This design was run with a modified .lib file in place of the original IHP SG13G2 PDK's. Gate delays, capacitances and power were changed (see the excerpt below), so these are not the results of the original IHP SG13G2. The PDK's .lef, .gds and wire RC files are unchanged.

===== src/rtl/vram_arbiter.sv =====
// vram_arbiter: single-port VRAM arbiter between the scanout prefetcher and a host port.
// Display reads always win; the host is held off (host_ready_o=0) during display slots.
// Each framebuffer word holds four 4-bit pixels, LSB first, and each pixel spans 4 screen
// columns, so one word covers 16 columns. Row words are prefetched one group ahead.
// Optional: define VRAM_ARB_STALL_CNT_EN to build the saturating host stall counter.
module vram_arbiter #(
  parameter int unsigned ADDR_W  = 13,
  parameter int unsigned FB_COLS = 40,
  parameter int unsigned FB_ROWS = 120
) (
  input  logic              clk_i,
  input  logic              rst_i,
  input  logic [10:0]       x_i,
  input  logic [10:0]       y_i,
  input  logic              de_i,
  output logic              mem_en_o,
  output logic              mem_we_o,
  output logic [ADDR_W-1:0] mem_addr_o,
  output logic [15:0]       mem_wdata_o,
  input  logic [15:0]       mem_rdata_i,
  input  logic              host_valid_i,
  input  logic              host_we_i,
  input  logic [ADDR_W-1:0] host_addr_i,
  input  logic [15:0]       host_wdata_i,
  output logic              host_ready_o,
  output logic [15:0]       host_rdata_o,
  output logic              host_rvalid_o,
  output logic [3:0]        pix_idx_o,
  output logic              pix_de_o,
  output logic [15:0]       host_stall_cnt_o
);

  // Each framebuffer row is shown on 4 screen lines, so this is the last visible line.
  localparam int unsigned LastLine   = FB_ROWS * 4 - 1;
  localparam logic [31:0] FbColsBits = 32'(FB_COLS);

  typedef enum logic [1:0] {StSync, StBlank, StActive} state_e;

  state_e            state_q, state_d;
  logic              de_q;
  logic [15:0]       cur_word_q, cur_word_d;
  logic [15:0]       next_word_q, next_word_d;
  logic [15:0]       host_rdata_q, host_rdata_d;
  logic [3:0]        pix_idx_q, pix_idx_d;
  logic              pix_de_q;
  logic              disp_rd_q;
  logic              host_rd_q;

  logic              line_end, de_rise, in_active, slot_tick, disp_rd, host_xfer;
  logic [7:0]        grp;
  logic [10:0]       ny, row_line;
  logic [ADDR_W-1:0] row_ext, row_base, disp_addr;
  logic [15:0]       pix_word;
  logic [3:0]        nib;

  // Line events and the display/host decision for this cycle.
  always_comb begin
    line_end  = !de_i && de_q;
    de_rise   = de_i && !de_q;
    in_active = de_i && (state_q != StSync);
    slot_tick = in_active && (x_i[3:0] == 4'd0);
    grp       = {1'b0, x_i[10:4]} + 8'd1;
    ny        = (y_i == 11'(LastLine)) ? 11'd0 : y_i + 11'd1;
    disp_rd   = !rst_i && (line_end || (slot_tick && (32'(grp) < FB_COLS)));
    host_xfer = !rst_i && host_valid_i && !disp_rd;
  end

  // Display address: row*FB_COLS as a shift-add over the set bits of the constant.
  always_comb begin
    row_line = line_end ? ny : y_i;
    row_ext  = ADDR_W'(row_line >> 2);
    row_base = '0;
    for (int i = 0; i < 32; i++) begin
      if (FbColsBits[i]) row_base = row_base + (row_ext << i);
    end
    disp_addr = row_base + (line_end ? '0 : ADDR_W'(grp));
  end

  // VRAM bus mux; display reads take the cycle outright.
  always_comb begin
    mem_en_o    = disp_rd || host_xfer;
    mem_we_o    = host_xfer && host_we_i;
    mem_addr_o  = '0;
    mem_wdata_o = '0;
    if (disp_rd) begin
      mem_addr_o = disp_addr;
    end else if (host_xfer) begin
      mem_addr_o  = host_addr_i;
      mem_wdata_o = host_wdata_i;
    end
  end

  assign host_ready_o  = !disp_rd;
  // Gated by reset so a read granted just before reset never reports completion.
  assign host_rvalid_o = host_rd_q && !rst_i;
  assign host_rdata_o  = host_rvalid_o ? mem_rdata_i : host_rdata_q;
  assign pix_idx_o     = pix_idx_q;
  assign pix_de_o      = pix_de_q;

  // Line-state FSM next-state logic.
  always_comb begin
    state_d = state_q;
    case (state_q)
      StSync:   if (line_end) state_d = StBlank;
      StBlank:  if (de_rise)  state_d = StActive;
      StActive: if (line_end) state_d = StBlank;
      default:  state_d = StSync;
    endcase
  end

  // Word pipeline and pixel selection; the group boundary pixel comes from next_word.
  always_comb begin
    cur_word_d   = slot_tick ? next_word_q : cur_word_q;
    next_word_d  = disp_rd_q ? mem_rdata_i : next_word_q;
    host_rdata_d = host_rd_q ? mem_rdata_i : host_rdata_q;
    pix_word     = (x_i[3:0] == 4'd0) ? next_word_q : cur_word_q;
    nib          = 4'd0;
    unique case (x_i[3:2])
      2'd0: nib = pix_word[3:0];
      2'd1: nib = pix_word[7:4];
      2'd2: nib = pix_word[11:8];
      2'd3: nib = pix_word[15:12];
    endcase
    pix_idx_d = in_active ? nib : 4'd0;
  end

  // State registers; reset also drops any read still in flight.
  always_ff @(posedge clk_i) begin
    if (rst_i) begin
      state_q      <= StSync;
      de_q         <= 1'b0;
      cur_word_q   <= '0;
      next_word_q  <= '0;
      host_rdata_q <= '0;
      pix_idx_q    <= '0;
      pix_de_q     <= 1'b0;
      disp_rd_q    <= 1'b0;
      host_rd_q    <= 1'b0;
    end else begin
      state_q      <= state_d;
      de_q         <= de_i;
      cur_word_q   <= cur_word_d;
      next_word_q  <= next_word_d;
      host_rdata_q <= host_rdata_d;
      pix_idx_q    <= pix_idx_d;
      pix_de_q     <= de_i;
      disp_rd_q    <= disp_rd;
      host_rd_q    <= host_xfer && !host_we_i;
    end
  end

`ifdef VRAM_ARB_STALL_CNT_EN
  logic [15:0] stall_q, stall_d;

  // Saturating count of cycles the host waited on a display slot.
  always_comb begin
    stall_d = stall_q;
    if (host_valid_i && !host_ready_o && (stall_q != 16'hFFFF)) stall_d = stall_q + 16'd1;
  end

  // Stall counter register.
  always_ff @(posedge clk_i) begin
    if (rst_i) stall_q <= '0;
    else       stall_q <= stall_d;
  end

  assign host_stall_cnt_o = stall_q;
`else
  assign host_stall_cnt_o = '0;
`endif

endmodule


===== config.mk =====
export PLATFORM = ihp-sg13g2
export DESIGN_NAME = vram_arbiter
export DESIGN_NICKNAME = d
export VERILOG_FILES = /design/src/rtl/vram_arbiter.sv
export SDC_FILE = /design/constraint.sdc
export NUM_CORES = 1
export LEC_CHECK = 0
export CAP_MARGIN = 20
export CORE_ASPECT_RATIO = 1.1
export CORE_MARGIN = 22
export CORE_UTILIZATION = 50
export CTS_CLUSTER_DIAMETER = 50
export DETAILED_ROUTE_END_ITERATION = 12
export DONT_BUFFER_PORTS = 1
export HOLD_SLACK_MARGIN = 0.05
export LIB_FILES = /design/modified/sg13g2_stdcell_typ_1p20V_25C.lib
export PLACE_DENSITY = 0.75
export REMOVE_ABC_BUFFERS = 1
export SYNTH_ARGS = -nofsm -noshare
export SYNTH_HDL_FRONTEND = slang
export SYNTH_SLANG_ARGS = --single-unit
export TNS_END_PERCENT = 5

===== constraint.sdc =====
create_clock -name clk_i -period 3.85 [get_ports clk_i]
set_input_delay 0.385 -clock clk_i [delete_from_list [all_inputs] [get_ports clk_i]]
set_output_delay 0.385 -clock clk_i [all_outputs]
set_load 0.02 [all_outputs]

===== ihp-sg13g2_excerpts/config.mk =====
# From ihp-sg13g2/config.mk (excerpt)
# A value set with ?= is a default, which the design's own settings replace.
export DONT_USE_CELLS += \
sg13g2_lgcp_1 \
sg13g2_sighold \
sg13g2_slgcp_1 \
sg13g2_dfrbp_2
export CORE_MARGIN ?= 17.5
export PLACE_DENSITY ?= 0.65
export MIN_ROUTING_LAYER    ?= Metal2
export MAX_ROUTING_LAYER    ?= Metal5

===== ihp-sg13g2_excerpts/tech.lef =====
# From ihp-sg13g2/lef/sg13g2_tech.lef (excerpt)
LAYER Metal1
  TYPE ROUTING ;
  DIRECTION HORIZONTAL ;
  PITCH 0.42 ;
  WIDTH 0.16 ;
END Metal1
LAYER Metal2
  TYPE ROUTING ;
  DIRECTION VERTICAL ;
  PITCH 0.48 ;
  WIDTH 0.20 ;
END Metal2
LAYER Metal3
  TYPE ROUTING ;
  DIRECTION HORIZONTAL ;
  PITCH 0.42 ;
  WIDTH 0.20 ;
END Metal3
LAYER Metal4
  TYPE ROUTING ;
  DIRECTION VERTICAL ;
  PITCH 0.48 ;
  WIDTH 0.20 ;
END Metal4
LAYER Metal5
  TYPE ROUTING ;
  DIRECTION HORIZONTAL ;
  PITCH 0.42 ;
  WIDTH 0.20 ;
END Metal5
# From ihp-sg13g2/lef/sg13g2_stdcell.lef (excerpt)
SITE CoreSite
  CLASS CORE ;
  SIZE 0.48 BY 3.78 ;
END CoreSite

===== ihp-sg13g2_excerpts/setRC.tcl =====
# From ihp-sg13g2/setRC.tcl (excerpt)
# kohm/um and pF/um, for estimates until the routed wires are extracted.
set_layer_rc -layer Metal2 -resistance 2.53519E-03 -capacitance 1.69121E-04
set_layer_rc -layer Metal3 -resistance 1.54329E-03 -capacitance 1.82832E-04
set_layer_rc -layer Metal4 -resistance 6.31424E-04 -capacitance 1.66454E-04
set_layer_rc -layer Metal5 -resistance 6.84051E-04 -capacitance 8.57431E-05
set_wire_rc -signal -resistance 2.07259E-03 -capacitance 1.73072E-04
set_wire_rc -clock -resistance 2.48603E-03 -capacitance 1.44812E-04

===== ihp-sg13g2_excerpts/modified/cells.lib =====
/* modified .lib: these are not the original PDK's values */
/* An excerpt, not the whole library; the values are the modified ones that the flow read. Cells:
   for some kinds of gate, the type with the most instances after synthesis (run 1). Some cells of
   the worst setup path after layout (run 1) are included. Some of that path's arcs have their delay
   table, with only the index points near the path's slews and loads. Where several tables fit an
   arc's edges, the slowest sets its delay; tables that set no delay on this path are left out. The
   other tables are samples, cut to their first index points. Everything else is left out. */
/* /design/modified/sg13g2_stdcell_typ_1p20V_25C.lib (modified) */
library (sg13g2_stdcell_typ_1p20V_25C) {
  delay_model : table_lookup;
  capacitive_load_unit (1,pf);
  leakage_power_unit : "1pW";
  time_unit : "1ns";
  voltage_unit : "1V";
  input_threshold_pct_fall : 50;
  input_threshold_pct_rise : 50;
  nom_voltage : 1.2;
  output_threshold_pct_fall : 50;
  output_threshold_pct_rise : 50;
  slew_lower_threshold_pct_fall : 20;
  slew_lower_threshold_pct_rise : 20;
  slew_upper_threshold_pct_fall : 80;
  slew_upper_threshold_pct_rise : 80;
  power_lut_template (POWER_7x7ds1) {
    variable_1 : input_transition_time;
    variable_2 : total_output_net_capacitance;
  }
  lu_table_template (TIMING_DELAY_7x7ds1) {
    variable_1 : input_net_transition;
    variable_2 : total_output_net_capacitance;
  }
  power_lut_template (passive_POWER_7x1ds1) {
    variable_1 : input_transition_time;
  }
  cell (sg13g2_a21oi_1) {
    area : 9.072;
    cell_leakage_power : 249.56;
    pin (Y) {
      direction : "output";
      function : "!((A1*A2)+B1)";
      internal_power () {
        related_pin : "B1";
        rise_power (POWER_7x7ds1) {
          index_1 ("0.0186, 0.0966, 0.174");
          index_2 ("0.001, 0.0234");
          values ( \
            "0.0019843, 0.00238021", \
            "0.00193171, 0.00216001", \
            "0.00206797, 0.00209228" \
          );
        }
      }
    }
    pin (A1) {
      direction : "input";
      capacitance : 0.00210974;
      rise_capacitance : 0.00209014;
      fall_capacitance : 0.00212934;
    }
    pin (A2) {
      direction : "input";
      capacitance : 0.00213464;
      rise_capacitance : 0.00216707;
      fall_capacitance : 0.00210221;
    }
    pin (B1) {
      direction : "input";
      capacitance : 0.0020148;
      rise_capacitance : 0.00206416;
      fall_capacitance : 0.00196545;
    }
  }
  cell (sg13g2_a221oi_1) {
    area : 14.5152;
    pin (Y) {
      direction : "output";
      function : "!((A1*A2)+(B1*B2)+C1)";
      timing () {
        related_pin : "B1";
        timing_sense : negative_unate;
        timing_type : combinational;
        when : "(A1 * !A2 * B2 * !C1)";
        cell_rise (TIMING_DELAY_7x7ds1) {
          index_1 ("0.0966, 0.174");
          index_2 ("0.001, 0.0234");
          values ( \
            "0.178273, 0.475887", \
            "0.206716, 0.513799" \
          );
        }
      }
    }
    pin (A1) {
      direction : "input";
      capacitance : 0.00207658;
      rise_capacitance : 0.00205887;
      fall_capacitance : 0.00209429;
    }
    pin (A2) {
      direction : "input";
      capacitance : 0.00210173;
      rise_capacitance : 0.00213553;
      fall_capacitance : 0.00206793;
    }
    pin (B1) {
      direction : "input";
      capacitance : 0.00204717;
      rise_capacitance : 0.00204135;
      fall_capacitance : 0.00205299;
    }
    pin (B2) {
      direction : "input";
      capacitance : 0.00211441;
      rise_capacitance : 0.00215967;
      fall_capacitance : 0.00206916;
    }
    pin (C1) {
      direction : "input";
      capacitance : 0.00199913;
      rise_capacitance : 0.00205336;
      fall_capacitance : 0.0019449;
    }
  }
  cell (sg13g2_and2_1) {
    area : 9.072;
    cell_leakage_power : 288.981;
    pin (X) {
      direction : "output";
      function : "(A*B)";
      timing () {
        related_pin : "A";
        timing_sense : positive_unate;
        timing_type : combinational;
        cell_rise (TIMING_DELAY_7x7ds1) {
          index_1 ("0.0186, 0.0966");
          index_2 ("0.001, 0.0234, 0.039");
          values ( \
            "0.0961314, 0.195869, 0.259238", \
            "0.142806, 0.243955, 0.307214" \
          );
        }
      }
    }
    pin (A) {
      direction : "input";
      capacitance : 0.00175437;
      rise_capacitance : 0.00175562;
      fall_capacitance : 0.00175311;
    }
    pin (B) {
      direction : "input";
      capacitance : 0.00174992;
      rise_capacitance : 0.00178675;
      fall_capacitance : 0.00171309;
    }
  }
  cell (sg13g2_buf_1) {
    area : 7.2576;
    cell_leakage_power : 261.451;
    pin (X) {
      direction : "output";
      function : "A";
      timing () {
        related_pin : "A";
        timing_sense : positive_unate;
        timing_type : combinational;
        cell_rise (TIMING_DELAY_7x7ds1) {
          index_1 ("0.0186, 0.0966");
          index_2 ("0.0234, 0.039");
          values ( \
            "0.162594, 0.224036", \
            "0.210411, 0.271954" \
          );
        }
      }
    }
    pin (A) {
      direction : "input";
      capacitance : 0.00215022;
      rise_capacitance : 0.00217809;
      fall_capacitance : 0.00212235;
    }
  }
  cell (sg13g2_dfrbpq_1) {
    area : 48.9888;
    cell_leakage_power : 765.774;
    pin (Q) {
      direction : "output";
      function : "IQ";
      timing () {
        related_pin : "CLK";
        timing_sense : non_unate;
        timing_type : rising_edge;
        cell_rise (TIMING_DELAY_7x7ds1) {
          index_1 ("0.0186, 0.0966, 0.174");
          index_2 ("0.039, 0.0648");
          values ( \
            "0.280764, 0.356947", \
            "0.321322, 0.397125", \
            "0.348391, 0.424182" \
          );
        }
      }
    }
    pin (CLK) {
      direction : "input";
      capacitance : 0.00204956;
      rise_capacitance : 0.00219732;
      fall_capacitance : 0.00187718;
      internal_power () {
        rise_power (passive_POWER_7x1ds1) {
          index_1 ("0.0186, 0.0966");
          values ( \
            "0.0112677, 0.0108737" \
          );
        }
      }
    }
    pin (D) {
      direction : "input";
      capacitance : 0.00105052;
      rise_capacitance : 0.00104305;
      fall_capacitance : 0.00105799;
    }
    pin (RESET_B) {
      direction : "input";
      capacitance : 0.00376413;
      rise_capacitance : 0.00377148;
      fall_capacitance : 0.003758;
    }
    ff (IQ,IQN) {
      clear : "RESET_B'";
      clocked_on : "CLK";
      next_state : "D";
    }
  }
  cell (sg13g2_inv_1) {
    area : 5.4432;
    cell_leakage_power : 123.486;
    pin (Y) {
      direction : "output";
      function : "!(A)";
      timing () {
        related_pin : "A";
        timing_sense : negative_unate;
        timing_type : combinational;
        cell_rise (TIMING_DELAY_7x7ds1) {
          index_1 ("0.0186, 0.0966, 0.174");
          index_2 ("0.001, 0.0234, 0.039");
          values ( \
            "0.0178913, 0.0738603, 0.111479", \
            "0.0346551, 0.11082, 0.149938", \
            "0.0430296, 0.140096, 0.183776" \
          );
        }
      }
    }
    pin (A) {
      direction : "input";
      capacitance : 0.00255203;
      rise_capacitance : 0.00259809;
      fall_capacitance : 0.00250598;
    }
  }
  cell (sg13g2_mux2_1) {
    area : 18.144;
    cell_leakage_power : 352.265;
    pin (X) {
      direction : "output";
      function : "(!S*A0)+(S*A1)";
      timing () {
        related_pin : "S";
        timing_sense : negative_unate;
        timing_type : combinational;
        when : "(A0 * !A1)";
        cell_fall (TIMING_DELAY_7x7ds1) {
          index_1 ("0.174, 0.3294, 0.6408");
          index_2 ("0.001, 0.0234, 0.039");
          values ( \
            "0.226121, 0.303209, 0.345795", \
            "0.261825, 0.339023, 0.381491", \
            "0.314048, 0.391274, 0.433854" \
          );
        }
      }
    }
    pin (A0) {
      direction : "input";
      capacitance : 0.00239127;
      rise_capacitance : 0.00242779;
      fall_capacitance : 0.00235475;
    }
    pin (A1) {
      direction : "input";
      capacitance : 0.00248076;
      rise_capacitance : 0.00251713;
      fall_capacitance : 0.0024444;
    }
    pin (S) {
      direction : "input";
      capacitance : 0.00434327;
      rise_capacitance : 0.00438307;
      fall_capacitance : 0.00430347;
    }
  }
  cell (sg13g2_nand2_1) {
    area : 7.2576;
    cell_leakage_power : 95.8698;
    pin (Y) {
      direction : "output";
      function : "!(A*B)";
      internal_power () {
        related_pin : "B";
        rise_power (POWER_7x7ds1) {
          index_1 ("0.0186, 0.0966, 0.174");
          index_2 ("0.001, 0.0234");
          values ( \
            "0.00270459, 0.00290915", \
            "0.00249308, 0.00272041", \
            "0.00265438, 0.00263491" \
          );
        }
      }
    }
    pin (A) {
      direction : "input";
      capacitance : 0.00216445;
      rise_capacitance : 0.00219573;
      fall_capacitance : 0.00213317;
    }
    pin (B) {
      direction : "input";
      capacitance : 0.00223359;
      rise_capacitance : 0.00232202;
      fall_capacitance : 0.00214515;
    }
  }
  cell (sg13g2_nand3b_1) {
    area : 12.7008;
    pin (Y) {
      direction : "output";
      function : "!(!A_N*B*C)";
      timing () {
        related_pin : "C";
        timing_sense : negative_unate;
        timing_type : combinational;
        cell_rise (TIMING_DELAY_7x7ds1) {
          index_1 ("0.0186, 0.0966, 0.174");
          index_2 ("0.001, 0.0234");
          values ( \
            "0.0444285, 0.135531", \
            "0.0875989, 0.197184", \
            "0.112586, 0.247421" \
          );
        }
      }
    }
    pin (A_N) {
      direction : "input";
      capacitance : 0.00166692;
      rise_capacitance : 0.00168939;
      fall_capacitance : 0.00164444;
    }
    pin (B) {
      direction : "input";
      capacitance : 0.00222982;
      rise_capacitance : 0.00230909;
      fall_capacitance : 0.00215054;
    }
    pin (C) {
      direction : "input";
      capacitance : 0.00224238;
      rise_capacitance : 0.00233336;
      fall_capacitance : 0.0021514;
    }
  }
  cell (sg13g2_nor2_1) {
    area : 7.2576;
    cell_leakage_power : 108.63;
    pin (Y) {
      direction : "output";
      function : "!(A+B)";
    }
    pin (A) {
      direction : "input";
      capacitance : 0.0022197;
      rise_capacitance : 0.00219889;
      fall_capacitance : 0.0022405;
    }
    pin (B) {
      direction : "input";
      capacitance : 0.00213091;
      rise_capacitance : 0.00218472;
      fall_capacitance : 0.0020771;
    }
  }
  cell (sg13g2_nor2b_2) {
    area : 12.7008;
    pin (Y) {
      direction : "output";
      function : "!(A+!B_N)";
      timing () {
        related_pin : "B_N";
        timing_sense : positive_unate;
        timing_type : combinational;
        cell_rise (TIMING_DELAY_7x7ds1) {
          index_1 ("0.174, 0.3294");
          index_2 ("0.001, 0.0468");
          values ( \
            "0.146085, 0.286511", \
            "0.184263, 0.326336" \
          );
        }
      }
    }
    pin (A) {
      direction : "input";
      capacitance : 0.0041403;
      rise_capacitance : 0.00425443;
      fall_capacitance : 0.00402619;
    }
    pin (B_N) {
      direction : "input";
      capacitance : 0.00195674;
      rise_capacitance : 0.00198926;
      fall_capacitance : 0.00192422;
    }
  }
  cell (sg13g2_o21ai_1) {
    area : 9.072;
    cell_leakage_power : 225.419;
    pin (Y) {
      direction : "output";
      function : "!((A1+A2)*B1)";
      timing () {
        related_pin : "A1";
        timing_sense : negative_unate;
        timing_type : combinational;
        cell_rise (TIMING_DELAY_7x7ds1) {
          index_1 ("0.0186, 0.0966, 0.174");
          index_2 ("0.001, 0.0234");
          values ( \
            "0.0868939, 0.290715", \
            "0.123953, 0.332842", \
            "0.148049, 0.368895" \
          );
        }
      }
    }
    pin (A1) {
      direction : "input";
      capacitance : 0.00310183;
      rise_capacitance : 0.00318705;
      fall_capacitance : 0.00301661;
    }
    pin (A2) {
      direction : "input";
      capacitance : 0.00307335;
      rise_capacitance : 0.00324534;
      fall_capacitance : 0.00290137;
    }
    pin (B1) {
      direction : "input";
      capacitance : 0.00295286;
      rise_capacitance : 0.00303565;
      fall_capacitance : 0.00287007;
    }
  }
  cell (sg13g2_or2_1) {
    area : 9.072;
    cell_leakage_power : 137.874;
    pin (X) {
      direction : "output";
      function : "(A+B)";
      timing () {
        related_pin : "A";
        timing_sense : positive_unate;
        timing_type : combinational;
        cell_rise (TIMING_DELAY_7x7ds1) {
          index_1 ("0.0186, 0.0966, 0.174");
          index_2 ("0.001, 0.0234");
          values ( \
            "0.060876, 0.132128", \
            "0.101013, 0.17283", \
            "0.126897, 0.199653" \
          );
        }
      }
    }
    pin (A) {
      direction : "input";
      capacitance : 0.00175281;
      rise_capacitance : 0.0017461;
      fall_capacitance : 0.00175951;
    }
    pin (B) {
      direction : "input";
      capacitance : 0.00163096;
      rise_capacitance : 0.00166776;
      fall_capacitance : 0.00159414;
    }
  }
  cell (sg13g2_tiehi) {
    area : 7.2576;
    cell_leakage_power : 120.777;
    pin (L_HI) {
      direction : "output";
      function : "1";
    }
  }
  cell (sg13g2_xnor2_1) {
    area : 14.5152;
    cell_leakage_power : 451.859;
    pin (Y) {
      direction : "output";
      function : "!(A^B)";
      timing () {
        related_pin : "A";
        timing_sense : non_unate;
        timing_type : combinational;
        cell_rise (TIMING_DELAY_7x7ds1) {
          index_1 ("0.0186, 0.0966, 0.174");
          index_2 ("0.001, 0.0234");
          values ( \
            "0.0478686, 0.164045", \
            "0.0721053, 0.192353", \
            "0.0871615, 0.216803" \
          );
        }
      }
    }
    pin (A) {
      direction : "input";
      capacitance : 0.00382282;
      rise_capacitance : 0.00384539;
      fall_capacitance : 0.00380025;
    }
    pin (B) {
      direction : "input";
      capacitance : 0.00346005;
      rise_capacitance : 0.00347453;
      fall_capacitance : 0.00344557;
    }
  }
}

# results with the modified .lib
Yosys cells after proc, flatten, opt, wreduce, memory -nomap -nowiden --
Index checks and enable logic that the tools add are counted.
Word-level totals: register bits 57, input bits 72, output and inout bits 70
Operators by class: add/sub/neg operators 4, order comparisons 1, equal/unequal tests 8, muxes and demuxes 13, bitwise logic cells 1, reductions and logical operators 25
Operators by type and width (number):
- 16-bit two-way mux | 4
- 13-bit two-way mux | 2
- 11-bit two-way mux | 2
- 4-bit one-hot mux with 4 select lines | 1
- 12-bit by 13-bit adder with 13-bit output | 1
- 13-bit by 8-bit adder with 13-bit output | 1
- 11-bit by 1-bit adder with 11-bit output, second input constant | 1
- 11-bit by 9-bit == test with 1-bit output, second input constant | 1
- 1-bit logical AND | 11
- 7-bit by 1-bit adder with 8-bit output, second input constant | 1
- 8-bit by 6-bit less-than comparator with 1-bit output, second input constant | 1
- 8-bit two-way mux | 1
- 2-bit == test, second input constant | 3
- 1-bit logical NOT | 5
- 2-bit by 1-bit == test with 1-bit output, second input constant | 2
- 2-bit logical NOT | 2
- 4-bit logical NOT | 1
- 2-bit two-way mux | 2
- 2-bit one-hot mux with 2 select lines | 1
- 2-bit OR reduction | 2
- 1-bit logical OR | 2
- 2-bit by 1-bit inequality test with 1-bit output, second input constant | 1
- 2-bit inequality test, second input constant | 1
- 2-bit AND reduction | 1
- 2 further kinds | 2

Longest topological paths before layout --
Gate-level depths: netlist (run 1).
depth after elaboration 10, depth in mapped cells 13, depth with buffers taken out 10

Worst setup path after synthesis (run 1) --
Ideal clock, no wire load.
path type input to output, from input x_i[4], to output mem_addr_o[12], arrival time 2470 ps, slack 995 ps, cell stages on the path 13, path through buf_8 and3_1 buf_2 a221oi_1 or4_1 buf_2 nand3_1 nand3b_1 a221oi_1 a21oi_1 a221oi_1 mux2_1 a21o_1
Between the ends: cells in the longest elaborated chain, start to end 9, elaborated cells between the ends (all ways) 11, classes of those cells 2 x add/sub; 1 x order compare; 3 x mux; 5 x reduce/logical
RTL lines:
- start: declaration | RTL line 13 | input logic [10:0] x_i,
- 7-bit by 1-bit adder with 8-bit output * | RTL line 62 | grp = {1'b0, x_i[10:4]} + 8'd1;
- 8-bit by 6-bit less-than comparator with 1-bit output | RTL line 64 | disp_rd = !rst_i && (line_end || (slot_tick && (32'(grp) < FB_COLS)));
- 1-bit logical AND | RTL line 64
- 1-bit logical OR | RTL line 64
- 1-bit logical AND | RTL line 64
- 1-bit logical NOT | RTL line 65 | host_xfer = !rst_i && host_valid_i && !disp_rd;
- 1-bit logical AND | RTL line 65
- 13-bit two-way mux | RTL line 87 | end else if (host_xfer) begin
- 13-bit two-way mux * | RTL line 85 | if (disp_rd) begin
- end: declaration | RTL line 18 | output logic [ADDR_W-1:0] mem_addr_o,
Every way passes the cells marked *; elsewhere a longest branch is shown, timed or not.

Cells and area after synthesis (run 1), for the excerpt's cell types --
Cells by type:
- nand2_1 | number 89, area of all instances 645.9 µm²
- a21oi_1 | number 72, area of all instances 653.2 µm²
- dfrbpq_1 | number 57, area of all instances 2792.4 µm²
- buf_1 | number 52, area of all instances 377.4 µm²
- o21ai_1 | number 28, area of all instances 254.0 µm²
- and2_1 | number 25, area of all instances 226.8 µm²
- mux2_1 | number 24, area of all instances 435.5 µm²
- xnor2_1 | number 20, area of all instances 290.3 µm²
- nor2_1 | number 20, area of all instances 145.2 µm²
- inv_1 | number 13, area of all instances 70.8 µm²
- a221oi_1 | number 6, area of all instances 87.1 µm²
- nand3b_1 | number 6, area of all instances 76.2 µm²
- or2_1 | number 6, area of all instances 54.4 µm²
- nor2b_2 | number 1, area of all instances 12.7 µm²
- tiehi | number 1, area of all instances 7.3 µm²
- types not in the excerpt (21) | number 124, area of all instances 1420.5 µm²
- total | number 544, area of all instances 7549.5 µm²

Cell delays on the worst setup path of the routed design (run 1) --
Extracted parasitics: loads include the wires, and delays are computed at the effective capacitance, not at the whole load.
Start of the path: path type register to output, clock arrival at the launching flip-flop 0.4761 ns
Arcs:
- dfrbpq_1 | arc CLK to Q, edge in and out rise to rise, wire delay to the input 0.0000 ns, input slew 0.0449 ns, load capacitance 0.0491 pF, arc delay 0.3237 ns
- nor2b_2 | arc B_N to Y, edge in and out rise to rise, wire delay to the input 0.0005 ns, input slew 0.2155 ns, load capacitance 0.0165 pF, arc delay 0.2038 ns
- buf_1 | arc A to X, edge in and out rise to rise, wire delay to the input 0.0001 ns, input slew 0.0879 ns, load capacitance 0.0303 pF, arc delay 0.2323 ns
- a21oi_2 | arc A1 to Y, edge in and out rise to fall, wire delay to the input 0.0001 ns, input slew 0.1825 ns, load capacitance 0.0037 pF, arc delay 0.1310 ns
- nand3b_1 | arc C to Y, edge in and out fall to rise, wire delay to the input 0.0000 ns, input slew 0.0851 ns, load capacitance 0.0151 pF, arc delay 0.1484 ns
- a21o_1 | arc A2 to X, edge in and out rise to rise, wire delay to the input 0.0002 ns, input slew 0.1263 ns, load capacitance 0.0114 pF, arc delay 0.2343 ns
- nand3b_1 | arc B to Y, edge in and out rise to fall, wire delay to the input 0.0001 ns, input slew 0.0877 ns, load capacitance 0.0108 pF, arc delay 0.1995 ns
- a221oi_1 | arc B1 to Y, edge in and out fall to rise, wire delay to the input 0.0001 ns, input slew 0.1668 ns, load capacitance 0.0083 pF, arc delay 0.3040 ns
- a21oi_1 | arc A2 to Y, edge in and out rise to fall, wire delay to the input 0.0001 ns, input slew 0.2445 ns, load capacitance 0.0055 pF, arc delay 0.1888 ns
- a221oi_1 | arc B2 to Y, edge in and out fall to rise, wire delay to the input 0.0001 ns, input slew 0.1125 ns, load capacitance 0.0054 pF, arc delay 0.2634 ns
- mux2_1 | arc S to X, edge in and out rise to fall, wire delay to the input 0.0000 ns, input slew 0.2018 ns, load capacitance 0.0042 pF, arc delay 0.2434 ns
- a21o_1 | arc B1 to X, edge in and out fall to fall, wire delay to the input 0.0000 ns, input slew 0.0446 ns, load capacitance 0.0232 pF, arc delay 0.2407 ns
End of the path: arrival time 3.1911 ns, required time 3.4650 ns, slack 0.2739 ns

# results with the modified .lib
==> results of run 1 <==
==> stage by stage <==
| step | cells | utilization, % | hold slack [ns] |
|---|---|---|---|
| after global routing | 632 | 59.1 | 0.0599 |
| after detailed placement | 575 | 53.0 | 0.321 |
| final | 632 | 59.1 | 0.0774 |
| after global placement | 575 | 53.0 | 0.322 |
| after CTS | 619 | 58.2 | 0.0515 |
| after floorplan | 552 | - | 0.303 |
==> timing repair <==
action,CTS,global route
resized for setup,0,0
setup buffers,0,0
hold buffers,20,4
hold endpoints to repair,52,4
==> worst max-delay path by stage <==
stage	cells after the start	startpoint	endpoint
floorplan	10	y_i[2]	mem_addr_o[12]
global placement	11	pix_de_o	mem_addr_o[12]
CTS	11	pix_de_o	mem_addr_o[12]
finish	11	pix_de_o	mem_addr_o[12]
global route	11	pix_de_o	mem_addr_o[12]
detailed placement	11	pix_de_o	mem_addr_o[12]
==> cell families after synthesis <==
| logic type | Yosys count | share of synthesized area, % |
|---|---|---|
| AO/OA/AOI/OAI | 120 | 15.4 |
| XOR/XNOR | 26 | 5.00 |
| buffers and inverters | 76 | 7.91 |
| flip-flops | 57 | 37.0 |
| multiplexers | 28 | 7.79 |
| other | 2 | 0.192 |
| AND/OR/NAND/NOR | 235 | 26.7 |
==> worst max-delay path, delay by kind of cell (launching register included) <==
family	cells	cell delay (ns)
mux	1	0.24
compound gates	6	1.35
flops	1	0.32
buf+inv	1	0.23
simple gates	3	0.55
==> flip-flops by register name, indices dropped and copies added (netlist names) <==
name,cells
disp_rd_q,1
cur_word_q,16
host_rd_q,1
pix_idx_o,4
state_q,2
next_word_q,16
host_rdata_q,16
pix_de_o,1
==> Yosys cell counts, types with 2 or more instances <==
| cell type | instances |
|---|---|
| nand2_1 | 89 |
| a21oi_1 | 72 |
| dfrbpq_1 | 57 |
| buf_1 | 52 |
| nand2b_1 | 40 |
| o21ai_1 | 28 |
| and2_1 | 25 |
| mux2_1 | 24 |
| nor2_1 | 20 |
| xnor2_1 | 20 |
| inv_1 | 13 |
| nand3_1 | 13 |
| nor2b_1 | 9 |
| a21o_1 | 8 |
| nand4_1 | 8 |
| nor3_1 | 8 |
| buf_2 | 7 |
| a221oi_1 | 6 |
| nand3b_1 | 6 |
| or2_1 | 6 |
| xor2_1 | 6 |
| a22oi_1 | 5 |
| mux4_1 | 4 |
| and3_1 | 3 |
| buf_8 | 3 |
| nor4_1 | 2 |
==> cell type report <==
class,count,share of cell area (%)
multi-input cells,409,48.2
flip-flops and latches,57,32.4
repair buffers,56,7.25
tie cells,73,6.16
clock buffers,24,5.14
inverters,13,0.822
==> layer usage <==
layer,up-vias,part of all wire (%)
Metal1,1955,-
Metal2,1738,53
Metal3,77,45
Metal4,2,2.6
Metal5,-,0.018
==> power by group through the flow <==
stage | combinational [mW] | sequential [mW] | clock (mW)
after floorplan | 0.130 | 0.843 | 0
after global placement | 0.151 | 0.843 | 0
after detailed placement | 0.154 | 0.843 | 0
after CTS | 0.171 | 0.831 | 0.462
after global routing | 0.195 | 0.831 | 0.483
final | 0.177 | 0.831 | 0.451
==> metrics.cfg, run 1 <==
[run_status]
outcome = complete, but fails checks
violations = max-fanout violations

[critical_path]
cp.required_ns = 3.46
path_cells = nor2b_2 -> buf_1 -> a21oi_2 -> nand3b_1 -> a21o_1 -> nand3b_1 -> a221oi_1 -> a21oi_1 -> a221oi_1 -> mux2_1 -> a21o_1
worst-setup-path-type = reg -> out
crit_fanout = 8
max_stage_delay_ns = 0.32
reg2reg_depth = 5
r2r_slack_ns = 2.16
end_kind = output pin
r2r_end = host_rdata_q[14]
r2r_start = host_rd_q
critPathSlowestCell = dfrbpq_1
start_kind = register
arrival_ns = 3.19

[route]
dr_total_vias = 3772
vias_per_cell = 5.97
metal2_length_um = 8900
drtIter0Drc = 167
drc = 0
post_drt_wl_per_cell_um = 26.6
drt_wl_total_um = 16800
firstDrtPassIters = 4
wl_metal4_um = 438
dr_wl_metal3_um = 7490
ant_nets = 0

[die]
die_height_um = 173
die_w_um = 161
core-area_um2 = 14500
start_util_pct = 51.9
tapCellCount = 0
die_area_um2 = 27900
placementRows = 33
pin_count = 142

[global_routing]
grt_usage_pct = 7.92
grt_first_pass_wirelength_um = 25200
grt_busiest_layer = Metal2
grt_util_metal2_pct = 20.4
metal3_usage_pct = 12.1
use_metal4_pct = 0.145
grt_max_degree = 52
antenna_found_initial = 0
grt_pass1_vias = 3686
overflow = 0

[synthesis]
synth-seq-cells = 57
synth.distinct_cells = 36
synth_warnings = 1
synth_top_area_share_pct = 37.0
syn_inst = 544
synth_flop_cell = dfrbpq_1
synth_area_leader_cell = dfrbpq_1
ys_seq_area_share_pct = 37.0
synthTopCellsByArea = dfrbpq_1 37%, a21oi_1 8.7%, nand2_1 8.6%, mux2_1 5.8%, buf_1 5.0%
netlist_area_um2 = 7550
syn_avg_cell_area_um2 = 13.9

[final_layout]
finalInstanceArea_um2 = 8610
layout_common_cells = 89 x nand2_1, 72 x a21oi_1, 57 x dfrbpq_1, 57 x tiehi, 40 x nand2b_1
num_antenna_cells = 0
n_fill_cell = 805
syn2layout_area_growth_pct = 14.0
mostFrequentLayoutCell = nand2_1
regArea_um2 = 2790
drive_above_1_share_pct = 3.32
multiInputGateArea_um2 = 4150
nets = 699

[placed_design]
placed_area_um2 = 7710
gp_congestion = 0.662
numPortBuffers = 0
hpwl_um = 12900
pre_cts_slack_ns = 0.789

[hold_path]
hold_path_end = next_word_q[12]
hold_path_class = in -> reg
min_path_cells = 2
hp-start = mem_rdata_i[12]

[power_and_ir_drop]
power_frac_comb_pct = 12.1
power_density_nw_per_um2 = 170
p_sw_mw = 0.242
ir_worst_vdd_mv = 4.89
seqPwrFrac_pct = 57.0
p_leak_nw = 823
p_int_mw = 1.22
power.total_mw = 1.46
power_switching_share_pct = 16.6
clkPwrFrac_pct = 30.9

[clock_tree]
cts_root_buf = buf_4
clk_pin_slew_ns = 0.05
clock_path_buffers = 2
cts_buffers = 17
clock_sinks = 57
clk_latency_ns = 0.48
h-tree-depth = 4
cts_tree = done

[sta]
drv_slew = 0
setup_violations = 0
fin_crit_ns = 3.58
worstMarginPinSlew_ns = 0.407
setup_ws_ns = 0.274
hold_viol_final = 0
drv_fanout = 1
period_share_pct = 92.9
rsz0062_at_grt = false
fmax_mhz = 280
slew_headroom_pct = 83.8
setup_tns_ns = 0
skew_ns = 0.00388

[flow_run]
drv_cap = 0

(Power assumes the default switching activity.)
==> run 2: changes to the inputs <==
--- a/config.mk
+++ b/config.mk
@@ -8,13 +8,13 @@
 export CAP_MARGIN = 20
 export CORE_ASPECT_RATIO = 1.1
 export CORE_MARGIN = 22
-export CORE_UTILIZATION = 50
+export CORE_UTILIZATION = 45
 export CTS_CLUSTER_DIAMETER = 50
 export DETAILED_ROUTE_END_ITERATION = 12
 export DONT_BUFFER_PORTS = 1
 export HOLD_SLACK_MARGIN = 0.05
 export LIB_FILES = /design/modified/sg13g2_stdcell_typ_1p20V_25C.lib
-export PLACE_DENSITY = 0.75
+export PLACE_DENSITY = 0.7
 export REMOVE_ABC_BUFFERS = 1
 export SYNTH_ARGS = -nofsm -noshare
 export SYNTH_HDL_FRONTEND = slang
# results with the modified .lib
==> run 2 against run 1 <==
Compared with the run above:
- the run still ends with max-fanout violations unresolved
- final cell count down 0.32%
- core utilization down 6.6 points
- global-route usage down 0.46 points
- die area increased by 8.1%
- count of clock-buffer cells in the layout is the same
- critical path type unchanged
- critical endpoint unchanged
==> metrics.cfg, run 2 (synthesis gave the netlist of run 1 again) <==
[run_status]
outcome = complete, but fails checks
violations = max-fanout violations

[power_and_ir_drop]
power_switching_share_pct = 16.9  ; +0.27 points
power.total_mw = 1.46  ; +0.25%
p_int_mw = 1.22  ; about the same
p_leak_nw = 1050  ; +28%
power_frac_comb_pct = 12.2  ; about the same
seqPwrFrac_pct = 56.8  ; -0.2 points
power_density_nw_per_um2 = 171  ; +0.61%
ir_worst_vdd_mv = 3.15  ; -36%
clkPwrFrac_pct = 31.1  ; +0.2 points
p_sw_mw = 0.247  ; +1.9%

[final_layout]
nets = 697  ; -0.29%
regArea_um2 = 2790  ; unchanged
layout_common_cells = 89 x nand2_1, 72 x a21oi_1, 57 x dfrbpq_1, 57 x tiehi, 40 x nand2b_1
num_antenna_cells = 0  ; unchanged
final_cell_count_no_fill = 630  ; -0.32%
multiInputGateArea_um2 = 4150  ; unchanged
final_util_pct = 52.5  ; -6.6 points
syn2layout_area_growth_pct = 13.6
mostFrequentLayoutCell = nand2_1
finalInstanceArea_um2 = 8570  ; -0.36%
reg_top3 = cur_word_q x16, host_rdata_q x16, next_word_q x16
n_fill_cell = 945  ; +17%
drive_above_1_share_pct = 3.49  ; +0.17 points

[clock_tree]
h-tree-depth = 4  ; unchanged
clk_latency_ns = 0.48  ; about the same
cts_buffers = 17  ; unchanged
clk_pin_slew_ns = 0.05  ; about the same
clock_sinks = 57  ; unchanged
clock_path_buffers = 2  ; unchanged
cts_root_buf = buf_4
cts_tree = done

[global_routing]
grt_max_degree = 52  ; unchanged
grt_usage_pct = 7.46  ; -0.46 points
overflow = 0  ; unchanged
grt_first_pass_wirelength_um = 25200  ; unchanged
grt_pass1_vias = 3692  ; +0.16%
antenna_found_initial = 0  ; unchanged

[critical_path]
cp.required_ns = 3.46  ; about the same
reg2reg_depth = 7  ; +2
start_kind = register
crit_fanout = 7  ; -1
r2r_start = pix_de_o
crit_end = mem_addr_o[12]
end_kind = output pin
r2r_slack_ns = 2.01  ; -0.15 ns
setup.worst_path.start = pix_de_o
worst-setup-path-type = reg -> out
arrival_ns = 3.15  ; -0.04 ns
r2r_end = host_rd_q

[sta]
setup_violations = 0  ; unchanged
setup_ws_ns = 0.311  ; +0.0369 ns
worstMarginPinSlew_ns = 0.394  ; -0.0124 ns
hold_viol_final = 0  ; unchanged
fmax_mhz = 283  ; +1.0%
rsz0062_at_grt = false
fin_crit_ns = 3.54  ; -0.0369 ns
drv_slew = 0  ; unchanged
period_share_pct = 91.9  ; -0.96 points
slew_headroom_pct = 84.3  ; +0.49 points
setup_tns_ns = 0  ; unchanged
drv_fanout = 1  ; unchanged
skew_ns = 0.00540  ; +0.00152 ns
hold-worst-slack_ns = 0.0901  ; +0.0127 ns

[route]
drtIter0Drc = 223  ; +34%
drt_wl_total_um = 17000  ; +0.72%
wl_metal4_um = 259  ; -41%
vias_per_cell = 5.94  ; -0.48%
ant_nets = 0  ; unchanged
drc = 0  ; unchanged
dr_wl_metal3_um = 7820  ; +4.4%
dr_total_vias = 3742  ; -0.80%
post_drt_wl_per_cell_um = 26.9  ; +1.0%
metal2_length_um = 8860  ; -0.45%
firstDrtPassIters = 4  ; unchanged
top_layer_used = Metal5

[die]
tapCellCount = 0  ; unchanged
die_w_um = 168  ; +3.9%
core-area_um2 = 16300  ; +12%
die_area_um2 = 30100  ; +8.1%
die_height_um = 180  ; +4.0%
pin_count = 142  ; unchanged
start_util_pct = 46.3  ; -5.6 points
placementRows = 35  ; +6.1%

[placed_design]
hpwl_um = 13200  ; +2.2%
placed_area_um2 = 7710  ; about the same
pre_cts_slack_ns = 0.806  ; +0.0169 ns
numPortBuffers = 0  ; unchanged
dp.cells = 576  ; +0.17%
gp_congestion = 0.675  ; +2.0%

[hold_path]
hold_path_class = in -> reg

[flow_run]
drv_cap = 0  ; unchanged

-- run 2: worst min-delay path by stage --
stage,from,cells after the start,slack [ns],to
floorplan,next_word_q[10],2,0.30,cur_word_q[10]
finish,mem_rdata_i[6],2,0.09,host_rdata_q[6]
detailed placement,next_word_q[10],2,0.32,cur_word_q[10]
global route,mem_rdata_i[3],2,0.05,host_rdata_q[3]
CTS,mem_rdata_i[3],2,0.05,host_rdata_q[3]
global placement,next_word_q[10],2,0.32,cur_word_q[10]
-- run 2: cell type report --
cell class | count | area share, %
Sequential cell | 57 | 32.6
Inverter | 13 | 0.825
Tie cell | 73 | 6.18
Timing Repair Buffer | 54 | 6.92
Clock buffer | 24 | 5.16
Multi-Input combinational cell | 409 | 48.3
-- run 2: timing repair --
action,4_1_cts,5_1_grt
setup endpoints to repair,0,1
resized for setup,0,1
endpoints found under the hold margin,52,1
setup buffers,0,0
hold buffers,21,1
-- run 2: worst max-delay path, stage by stage (launching register included) --
cell,delay [ns]
dfrbpq_1,0.32
nor2b_2,0.23
nand4_1,0.31
nor2_1,0.30
buf_1,0.25
o21ai_1,0.10
a22oi_1,0.13
nand3_1,0.15
and2_1,0.16
a221oi_1,0.23
mux2_1,0.25
a21o_1,0.24
-- run 2: power by group through the flow --
stage	Combinational [mW]	Sequential, mW	Clock (mW)
global placement	0.153	0.842	0
finish	0.178	0.831	0.454
CTS	0.173	0.831	0.465
global route	0.195	0.831	0.487
floorplan	0.130	0.843	0
detailed placement	0.156	0.843	0
-- run 2: layer usage --
metal	global-route usage, %	vias to the layer above
Metal1	-	1948
Metal2	18.9	1730
Metal3	11.8	62
Metal4	0	2
Metal5	0	-
==> run 3: changes to the inputs <==
--- a/config.mk
+++ b/config.mk
@@ -6,6 +6,8 @@
 export NUM_CORES = 1
 export LEC_CHECK = 0
 export CAP_MARGIN = 20
+export CELL_PAD_IN_SITES_DETAIL_PLACEMENT = 1
+export CELL_PAD_IN_SITES_GLOBAL_PLACEMENT = 1
 export CORE_ASPECT_RATIO = 1.1
 export CORE_MARGIN = 22
 export CORE_UTILIZATION = 45
@@ -14,7 +16,7 @@
 export DONT_BUFFER_PORTS = 1
 export HOLD_SLACK_MARGIN = 0.05
 export LIB_FILES = /design/modified/sg13g2_stdcell_typ_1p20V_25C.lib
-export PLACE_DENSITY = 0.7
+export PLACE_DENSITY = 0.86
 export REMOVE_ABC_BUFFERS = 1
 export SYNTH_ARGS = -nofsm -noshare
 export SYNTH_HDL_FRONTEND = slang
# results with the modified .lib
==> run 3 against run 2 <==
Compared with the run above:
- the run still ends with max-fanout violations unresolved
- global-route usage up 0.84 points
- largest power group unchanged
- fmax hardly changed
- non-clock buffer count rose by 4
- cell area increased by 0.76%
- first-iteration DRC count down 23%
- clock skew rose by 0.0018 ns
- via count rose by 3.0%
- sequential share of layout area shrank 0.23 points
- largest cell class unchanged
- register-to-register slack improved by 0.20 ns
==> metrics.cfg, run 3 (synthesis gave the netlist of run 1 again) <==
[final_layout]
syn2layout_area_growth_pct = 14.4
drive_above_1_share_pct = 3.47  ; -0.022 points
mostFrequentLayoutCell = nand2_1
num_antenna_cells = 0  ; unchanged
n_fill_cell = 1146  ; +21%
multiInputGateArea_um2 = 4150  ; unchanged
finalInstanceArea_um2 = 8640  ; +0.76%
nets = 701  ; +0.57%
reg_top3 = cur_word_q x16, host_rdata_q x16, next_word_q x16
regArea_um2 = 2790  ; about the same
layout_common_cells = 89 x nand2_1, 72 x a21oi_1, 57 x tiehi, 56 x dfrbpq_1, 40 x nand2b_1
final_cell_count_no_fill = 634  ; +0.63%

[sta]
drv_fanout = 1  ; unchanged
fmax_mhz = 282  ; about the same
hold_viol_final = 0  ; unchanged
skew_ns = 0.00719  ; +0.00179 ns
slew_headroom_pct = 83.4  ; -0.92 points
worstMarginPinSlew_ns = 0.417  ; +0.0230 ns
setup_ws_ns = 0.308  ; -0.00294 ns
hold-worst-slack_ns = 0.0667  ; -0.0234 ns
fin_crit_ns = 3.54  ; +0.00294 ns
setup_violations = 0  ; unchanged
setup_tns_ns = 0  ; unchanged
period_share_pct = 92.0  ; about the same
rsz0062_at_grt = false
drv_slew = 0  ; unchanged

[clock_tree]
cts_setup_buffers = 0  ; unchanged
cts_root_buf = buf_4
cts_buffers = 17  ; unchanged
clock_path_buffers = 2  ; unchanged
clk_latency_ns = 0.48  ; about the same
clk_pin_slew_ns = 0.05  ; about the same
cts_tree = done
h-tree-depth = 4  ; unchanged
clock_sinks = 57  ; unchanged

[global_routing]
overflow = 0  ; unchanged
grt_pass1_vias = 3768  ; +2.1%
grt_first_pass_wirelength_um = 27800  ; +10%
grt_max_degree = 52  ; unchanged
antenna_found_initial = 0  ; unchanged
grt_usage_pct = 8.30  ; +0.84 points

[placed_design]
hpwl_um = 14400  ; +9.1%
placed_area_um2 = 7710  ; unchanged
dp.cells = 576  ; unchanged
gp_congestion = 0.664  ; -1.6%
pre_cts_slack_ns = 0.751  ; -0.0546 ns
numPortBuffers = 0  ; unchanged

[die]
die_height_um = 180  ; unchanged
tapCellCount = 0  ; unchanged
die_w_um = 168  ; unchanged
placementRows = 35  ; unchanged
start_util_pct = 46.3  ; unchanged
die_area_um2 = 30100  ; unchanged
core-area_um2 = 16300  ; unchanged
pin_count = 142  ; unchanged

[route]
drc = 0  ; unchanged
firstDrtPassIters = 4  ; unchanged
metal2_length_um = 10700  ; +21%
dr_total_vias = 3854  ; +3.0%
dr_wl_metal3_um = 8050  ; +3.0%
wl_metal4_um = 314  ; +21%
drt_wl_total_um = 19100  ; +13%
post_drt_wl_per_cell_um = 30.1  ; +12%
ant_nets = 0  ; unchanged
drtIter0Drc = 171  ; -23%
vias_per_cell = 6.08  ; +2.3%

[critical_path]
r2r_end = host_rdata_q[10]
r2r_start = host_rd_q
end_kind = output pin
cp.required_ns = 3.46  ; about the same
start_kind = register
crit_buf_inv = 1  ; unchanged
r2r_slack_ns = 2.21  ; +0.20 ns
arrival_ns = 3.16  ; about the same
crit_fanout = 8  ; +1
critPathSlowestCell = nand4_1
worst-setup-path-type = reg -> out
max_stage_delay_ns = 0.35  ; +0.03 ns
path_cells = nor2b_2 -> nand4_1 -> nor2_1 -> buf_1 -> nand2_1 -> nand3b_1 -> nand3_1 -> and2_1 -> a221oi_1 -> mux2_1 -> a21o_1
path_delay_family = simple AND/OR/NAND/NOR gates
reg2reg_depth = 5  ; -2

[hold_path]
min_path_cells = 2  ; unchanged
hold_path_end = next_word_q[10]
hold_path_class = in -> reg
hp-start = mem_rdata_i[10]

[run_status]
violations = max-fanout violations
outcome = complete, but fails checks

[power_and_ir_drop]
power_density_nw_per_um2 = 170  ; -0.31%
ir_worst_vdd_mv = 3.13  ; -0.46%
p_leak_nw = 926  ; -12%

[flow_run]
drv_cap = 0  ; unchanged

==> run 3: worst register-to-register path, stage by stage (launching register included) <==
cell and delay [ns]:
dfrbpq_1 0.21, buf_1 0.22, buf_1 0.25, nand2b_1 0.16, a21oi_1 0.10, dlygate4sd3_1 0.57
==> run 3: through the flow <==
stage / power (mW) / util, %
after detailed placement: 1.00 / 47.3
after global placement: 0.995 / 47.3
after global routing: 1.52 / 52.9
after floorplan: 0.973 / -
after CTS: 1.47 / 51.8
final: 1.47 / 52.9
==> run 3: repair_timing <==
item | in CTS | in global routing
gates resized for setup | 0 | 1
hold endpoints to repair | 52 | 9
hold buffers | 18 | 8
setup endpoints to repair | 0 | 1
==> run 3: how the worst max path moves through the flow <==
stage | startpoint | endpoint | slack, ns | cells after the start
2_1_floorplan | y_i[2] | mem_addr_o[12] | 1.21 | 10
3_3_place_gp | de_i | mem_addr_o[12] | 0.91 | 11
3_5_place_dp | y_i[2] | mem_addr_o[12] | 0.75 | 11
4_1_cts | pix_de_o | mem_addr_o[12] | 0.25 | 11
5_1_grt | pix_de_o | mem_addr_o[12] | 0.03 | 11
6_report | pix_de_o | mem_addr_o[12] | 0.31 | 11
==> run 3: layer usage <==
metal,vias up,track usage [%],part of all wire (%)
Metal1,1960,-,-
Metal2,1830,23.1,56
Metal4,0,0,1.6
Metal5,-,0,0
Metal3,64,11.7,42
==> run 3: final cells by class <==
type	instances	area share (%)
multi-input combinational	409	48.0
sequential	57	32.3
timing repair buffer	58	7.60
tie	73	6.13
clock buffer	24	5.12
inverter	13	0.819
==> run 3: where the power goes <==
group          internal (mW)  switching [mW]  total [mW]
sequential             0.827         0.00419       0.831
clock                  0.300           0.155       0.456
combinational         0.0902          0.0924       0.183
